File: config.mk
export PLATFORM = ihp-sg13g2
export DESIGN_NAME = uart_tx
export DESIGN_NICKNAME = d
export VERILOG_FILES = /design/src/rtl/uart_pkg.sv /design/src/rtl/uart_baud_gen.sv /design/src/rtl/uart_tx.sv
export SDC_FILE = /design/constraint.sdc
export NUM_CORES = 1
export LEC_CHECK = 0
export ABC_CLOCK_PERIOD_IN_PS = 1100
export BUFFER_PORTS_ARGS = -buffer_cell sg13g2_buf_2
export CELL_PAD_IN_SITES_DETAIL_PLACEMENT = 0
export CELL_PAD_IN_SITES_GLOBAL_PLACEMENT = 1
export CORE_MARGIN = 25
export CORE_UTILIZATION = 43
export CTS_CLUSTER_SIZE = 6
export DETAILED_ROUTE_END_ITERATION = 10
export PLACE_DENSITY_LB_ADDON = 0.1
export SYNTH_ARGS = -nofsm -noshare
export SYNTH_HDL_FRONTEND = slang
export SYNTH_SLANG_ARGS = --single-unit
File: constraint.sdc
create_clock -name clk -period 1.1 [get_ports clk]
set_input_delay 0.165 -clock clk [delete_from_list [all_inputs] [get_ports clk]]
set_output_delay 0.165 -clock clk [all_outputs]
set_load 0.01 [all_outputs]
File: src/rtl/uart_pkg.sv
// Shared UART definitions: state encoding, line levels and the baud-period helper
// used by both the transmitter and the receiver.
package uart_pkg;

    typedef enum logic [2:0] {
        ST_IDLE,
        ST_START,
        ST_DATA,
        ST_PARITY,
        ST_STOP
    } uart_state_e;

    localparam logic LINE_IDLE = 1'b1;
    localparam logic START_BIT = 1'b0;

    // Clocks per bit, truncated; callers reject results below 2.
    function automatic int calcBitCyc(input int clkFreq, input int baudRate);
        return clkFreq / baudRate;
    endfunction

endpackage

File: src/rtl/uart_baud_gen.sv
// Bit-period divider: counts 0..BIT_CYC-1 while enabled and flags the last clock
// of each bit. Dropping en restarts the count so the next bit is full length.
module uart_baud_gen #(
    parameter int BIT_CYC = 16
) (
    input  logic clk,
    input  logic rst,
    input  logic en,
    output logic bit_end
);

    localparam int CW = (BIT_CYC > 1) ? $clog2(BIT_CYC) : 1;
    localparam logic [CW-1:0] LAST = CW'(BIT_CYC - 1);

    logic [CW-1:0] r_cnt;

    generate
        if (BIT_CYC < 2) begin : g_badBitCyc
            $error("uart_baud_gen: BIT_CYC must be at least 2");
        end
    endgenerate

    always_ff @(posedge clk or negedge rst) begin
        if (!rst) begin
            r_cnt <= '0;
        end else if (!en || r_cnt == LAST) begin
            r_cnt <= '0;
        end else begin
            r_cnt <= r_cnt + 1'b1;
        end
    end

    assign bit_end = en && (r_cnt == LAST);

endmodule

File: src/rtl/uart_tx.sv
// UART transmitter: valid/ready byte input, serialised as start, data MSB-first,
// optional parity and one or two stop bits. All outputs are registered.
module uart_tx
    import uart_pkg::*;
#(
    parameter int CLK_FREQ   = 16_000_000,
    parameter int BAUD_RATE  = 9_600,
    parameter int PARITY     = 1,
    parameter int PARITY_ODD = 0,
    parameter int DI_WIDTH   = 8,
    parameter int STOP_BITS  = 1
) (
    input  logic                clk,
    input  logic                rst,
    input  logic [DI_WIDTH-1:0] din,
    input  logic                din_vld,
    output logic                din_rdy,
    output logic                tx,
    output logic                busy
);

    localparam int   BIT_CYC = calcBitCyc(CLK_FREQ, BAUD_RATE);
    localparam int   IW      = $clog2(DI_WIDTH);
    localparam logic PAR_EN  = (PARITY != 0);
    localparam logic PAR_ODD = (PARITY_ODD != 0);

    generate
        if (BIT_CYC < 2) begin : g_badBitCyc
            $error("uart_tx: CLK_FREQ/BAUD_RATE must be at least 2");
        end
        if (DI_WIDTH < 5 || DI_WIDTH > 8) begin : g_badWidth
            $error("uart_tx: DI_WIDTH must be 5..8");
        end
        if (STOP_BITS < 1 || STOP_BITS > 2) begin : g_badStop
            $error("uart_tx: STOP_BITS must be 1 or 2");
        end
    endgenerate

    uart_state_e         r_state, w_nextState;
    logic [DI_WIDTH-1:0] r_shreg, w_nextShreg;
    logic [IW-1:0]       r_bitIdx, w_nextBitIdx;
    logic                r_stopCnt, w_nextStopCnt;
    logic                r_parity, w_nextParity;
    logic                r_tx, w_nextTx;
    logic                r_rdy;
    logic                r_busy;
    logic                w_accept;
    logic                w_bitEnd;
    logic [DI_WIDTH-1:0] w_shifted;

    assign w_accept  = din_vld && r_rdy;
    assign w_shifted = {r_shreg[DI_WIDTH-2:0], 1'b0};

    uart_baud_gen #(
        .BIT_CYC(BIT_CYC)
    ) u_baud (
        .clk    (clk),
        .rst    (rst),
        .en     (r_state != ST_IDLE),
        .bit_end(w_bitEnd)
    );

    always_ff @(posedge clk or negedge rst) begin
        if (!rst) begin
            r_state   <= ST_IDLE;
            r_shreg   <= '0;
            r_bitIdx  <= '0;
            r_stopCnt <= 1'b0;
            r_parity  <= 1'b0;
            r_tx      <= LINE_IDLE;
            r_rdy     <= 1'b1;
            r_busy    <= 1'b0;
        end else begin
            r_state   <= w_nextState;
            r_shreg   <= w_nextShreg;
            r_bitIdx  <= w_nextBitIdx;
            r_stopCnt <= w_nextStopCnt;
            r_parity  <= w_nextParity;
            r_tx      <= w_nextTx;
            r_rdy     <= (w_nextState == ST_IDLE);
            r_busy    <= (w_nextState != ST_IDLE);
        end
    end

    // tx is loaded with the level of the state being entered, so the line is registered.
    always_comb begin
        w_nextState   = r_state;
        w_nextShreg   = r_shreg;
        w_nextBitIdx  = r_bitIdx;
        w_nextStopCnt = r_stopCnt;
        w_nextParity  = r_parity;
        w_nextTx      = r_tx;
        case (r_state)
            ST_IDLE: begin
                w_nextTx = LINE_IDLE;
                if (w_accept) begin
                    w_nextState  = ST_START;
                    w_nextShreg  = din;
                    w_nextParity = (^din) ^ PAR_ODD;
                    w_nextTx     = START_BIT;
                end
            end
            ST_START: begin
                if (w_bitEnd) begin
                    w_nextState  = ST_DATA;
                    w_nextBitIdx = IW'(DI_WIDTH - 1);
                    w_nextTx     = r_shreg[DI_WIDTH-1];
                end
            end
            ST_DATA: begin
                if (w_bitEnd) begin
                    w_nextShreg = w_shifted;
                    if (r_bitIdx == '0) begin
                        if (PAR_EN) begin
                            w_nextState = ST_PARITY;
                            w_nextTx    = r_parity;
                        end else begin
                            w_nextState   = ST_STOP;
                            w_nextStopCnt = 1'b0;
                            w_nextTx      = LINE_IDLE;
                        end
                    end else begin
                        w_nextBitIdx = r_bitIdx - 1'b1;
                        w_nextTx     = w_shifted[DI_WIDTH-1];
                    end
                end
            end
            ST_PARITY: begin
                if (w_bitEnd) begin
                    w_nextState   = ST_STOP;
                    w_nextStopCnt = 1'b0;
                    w_nextTx      = LINE_IDLE;
                end
            end
            ST_STOP: begin
                w_nextTx = LINE_IDLE;
                if (w_bitEnd) begin
                    if (r_stopCnt == 1'(STOP_BITS - 1)) begin
                        w_nextState = ST_IDLE;
                    end else begin
                        w_nextStopCnt = 1'b1;
                    end
                end
            end
            default: begin
                w_nextState = ST_IDLE;
                w_nextTx    = LINE_IDLE;
            end
        endcase
    end

    assign din_rdy = r_rdy;
    assign tx      = r_tx;
    assign busy    = r_busy;

endmodule

==> results by group <==
Worst setup path
  • CP Launch Type: flop
  • CP Data Arrival Time: 1.17 ns
  • Reg-to-reg critical path endpoint: r_bitIdx[0]
  • Worst r2r src: u_baud.r_cnt[2]
  • Crit path max fanout: 5
  • Cell family with most CP delay: simple AND/OR/NAND/NOR gates
  • CP peak stage delay: 0.20 ns
  • CP cell instances: nand3b_1 > nor4_2 > nand3_1 > mux2_1 > nand3b_1
  • Critical path capture point type: flop
  • Worst EP required: 1.20 ns
  • Most used cell, CP: nand3b_1
  • CP max stage cell: dfrbpq_2
  • Worst-case reg-to-reg path depth: 5
  • R2r setup slk: 0.02 ns
  • Critical path class: flop to flop
  • Crit path buf inv count: 0

Pwr
  • Clock network power share: 0.281
  • Max VDD drop: 4.56 mV
  • Flop pwr share: 0.686
  • P_sw: 0.298 mW
  • Internal Power: 1.73 mW
  • Combinational share of power: 0.033
  • Power per cell area: 611 nW/um^2
  • Static Leakage: 204 nW
  • Sw frac: 0.147

Drt
  • DR WL Metal4: 43 microns
  • Post-Route WL: 4880 microns
  • First drt pass iteration count: 4
  • Routed Antenna Nets: 0
  • DR vias/cell: 5.85
  • WL/cell: 23.7 microns
  • DRT iter0 DRCs: 63
  • Drt drc: 0
  • DR vias: 1206
  • WL Metal2: 2650 microns
  • Metal3 wire len: 2180 microns
  • Highest Signal Layer: Metal4

CTS
  • H-tree depth: 3
  • Clock slew seen by the registers of the worst setup and hold paths: 0.04 ns
  • Root Driver: buf_4
  • Worst-Skew Late Latency: 0.22 ns
  • Total CTS buffers: 9
  • # hold bufs at CTS: 0
  • TritonCTS clock tree: built
  • CTS max path bufs: 2
  • CTS sink cnt: 29

Yosys
  • Syn Std Cell Area: 2820 sq um
  • Post-synth top cells: 29 x dfrbpq_1, 16 x mux2_1, 16 x nor2_1, 13 x nand2_1, 13 x xnor2_1
  • Share of the synthesized area in the top cell type: 0.503
  • Ys Warns: 1
  • Area leader, netlist: dfrbpq_1
  • Synth Register Bits: 29
  • Ranking of synthesized cells by area: dfrbpq_1 50%, mux2_1 10%, xnor2_1 6.7%
  • Syn_nets: 165
  • Post-synth cell types: 29
  • Gate Count Post-Synth: 154
  • Main synth FF type: dfrbpq_1
  • Count leader, synth: dfrbpq_1
  • Seq/Total Area, Yosys: 0.503
  • Avg Cell Area, Syn: 18.3 sq um

Final layout
  • Diode count: 0
  • Share of layout cells above drive strength 1: 0.209
  • Final #Nets: 216
  • Post-route cell area: 3320 sq um
  • Layout Area Growth over Synthesis: 17.7%

Timing
  • Final min period: 1.08 ns
  • Highest clock rate: 928 MHz
  • Fin. Hold Viols: 0
  • Final hold slack: 0.141 ns
  • Max-fanout violation count: 0
  • RSZ-0062 raised after global routing: true
  • Clock skew: 0.00901 ns
  • Final setup viols: 0
  • Slew Limit Headroom: 0.903
  • Worst-Margin Slew: 0.242 ns
  • Final period utilization: 0.980
  • Max-slew violations: 0

Job
  • Max-Cap Viols: 0

Global routing
  • Vias in the first global route: 1295
  • First-pass GRT wire length: 7880 microns
  • Antenna violations before repair: 0
  • GR Overflow Total: 0
  • Largest net degree at the start of global routing: 9
  • Global Route Usage Sum: 0.0416

Die
  • Die Y: 131 microns
  • Die area: 17200 sq um
  • I/O pin count: 14
  • Starting Density: 0.444
  • Die Wd: 131 microns
  • Core ar.: 6360 sq um
  • Tap cells: 0
  • Row Count: 21

Placement
  • Post-DP HPWL: 3650 microns
  • Port Buffer Count: 13
  • GP Congestion: 0.465
  • Area after DPL: 3110 sq um

Hold path
  • Hold/Removal Path Class: primary input to async pin

Status
  • Status: complete, no violations
-- how the worst max path moves through the flow --
stage / start / end / slack, ns / cells after the start
after floorplan: u_baud.r_cnt[10] / r_shreg[7] / -0.02 / 7
after global placement: u_baud.r_cnt[2] / r_bitIdx[0] / 0.03 / 5
final: u_baud.r_cnt[2] / r_bitIdx[0] / 0.02 / 5
after global routing: u_baud.r_cnt[9] / r_shreg[2] / -0.06 / 6
after CTS: u_baud.r_cnt[2] / r_bitIdx[0] / 0.01 / 5
after detailed placement: u_baud.r_cnt[2] / r_bitIdx[0] / 0.03 / 5
-- routing by layer --
metal | track usage | vias to the layer above
Metal5 | 0 | -
Metal4 | 0 | 0
Metal3 | 0.0675 | 12
Metal2 | 0.103 | 545
Metal1 | - | 649
-- final cells by class --
cell class                      count  area [sq um]
Clock inverter                      3          16.3
Inverter                            6          41.7
Clock buffer                        9           131
Multi-Input combinational cell    113          1310
Sequential cell                    29          1430
Fill cell                         377          3040
Timing Repair Buffer               46           396
-- registers in the layout, summed over array words and instances, names as in the netlist --
signal / flops
din_rdy: 1
r_shreg: 8
r_parity: 1
r_state: 3
r_bitIdx: 3
tx: 1
busy: 1
u_baud.r_cnt: 11
-- kinds of logic after synthesis --
kind of cell              synth area share
and+or+nand+nor                      0.207
DFF                                  0.503
xor gates and xnor gates            0.0874
muxes                                0.110
AOI/OAI and AO/OA                   0.0540
buffers and inverters               0.0386
-- repair_timing --
| item | in CTS | in global routing |
|---|---|---|
| setup buffers | 0 | 5 |
| gates resized for setup | 0 | 8 |
| setup endpoints to repair | 0 | 19 |
-- metrics by stage --
stage	TNS [ns]	power (mW)	utilization	setup WS [ns]	instances
6_report	0	2.03	0.522	0.0221	206
5_1_grt	-0.532	2.10	0.522	-0.0606	206
4_1_cts	0	2.04	0.512	0.0134	201
3_5_place_dp	0	1.47	0.489	0.0285	189
3_3_place_gp	0	1.47	0.489	0.0341	189
2_1_floorplan	-0.166	1.44	-	-0.0237	154
-- power groups by stage --
stage | Clock [mW] | Combinational (mW) | Sequential, mW
global route | 0.637 | 0.0739 | 1.39
global placement | 0 | 0.0673 | 1.40
floorplan | 0 | 0.0314 | 1.41
CTS | 0.586 | 0.0684 | 1.39
detailed placement | 0 | 0.0681 | 1.40
finish | 0.569 | 0.0673 | 1.39
-- placed cells by master (no fill, tap or decap), types with 3 or more instances in the layout --
cell type / instances
buf_1: 28
dfrbpq_1: 24
nor2_1: 16
mux2_1: 16
buf_2: 16
nand2_1: 13
xnor2_1: 13
nand3_1: 12
o21ai_1: 10
buf_4: 9
inv_1: 6
or2_1: 5
dfrbpq_2: 5
xor2_1: 4
nor3_2: 3
a21o_1: 3
Power figures use the tool's default switching activity.
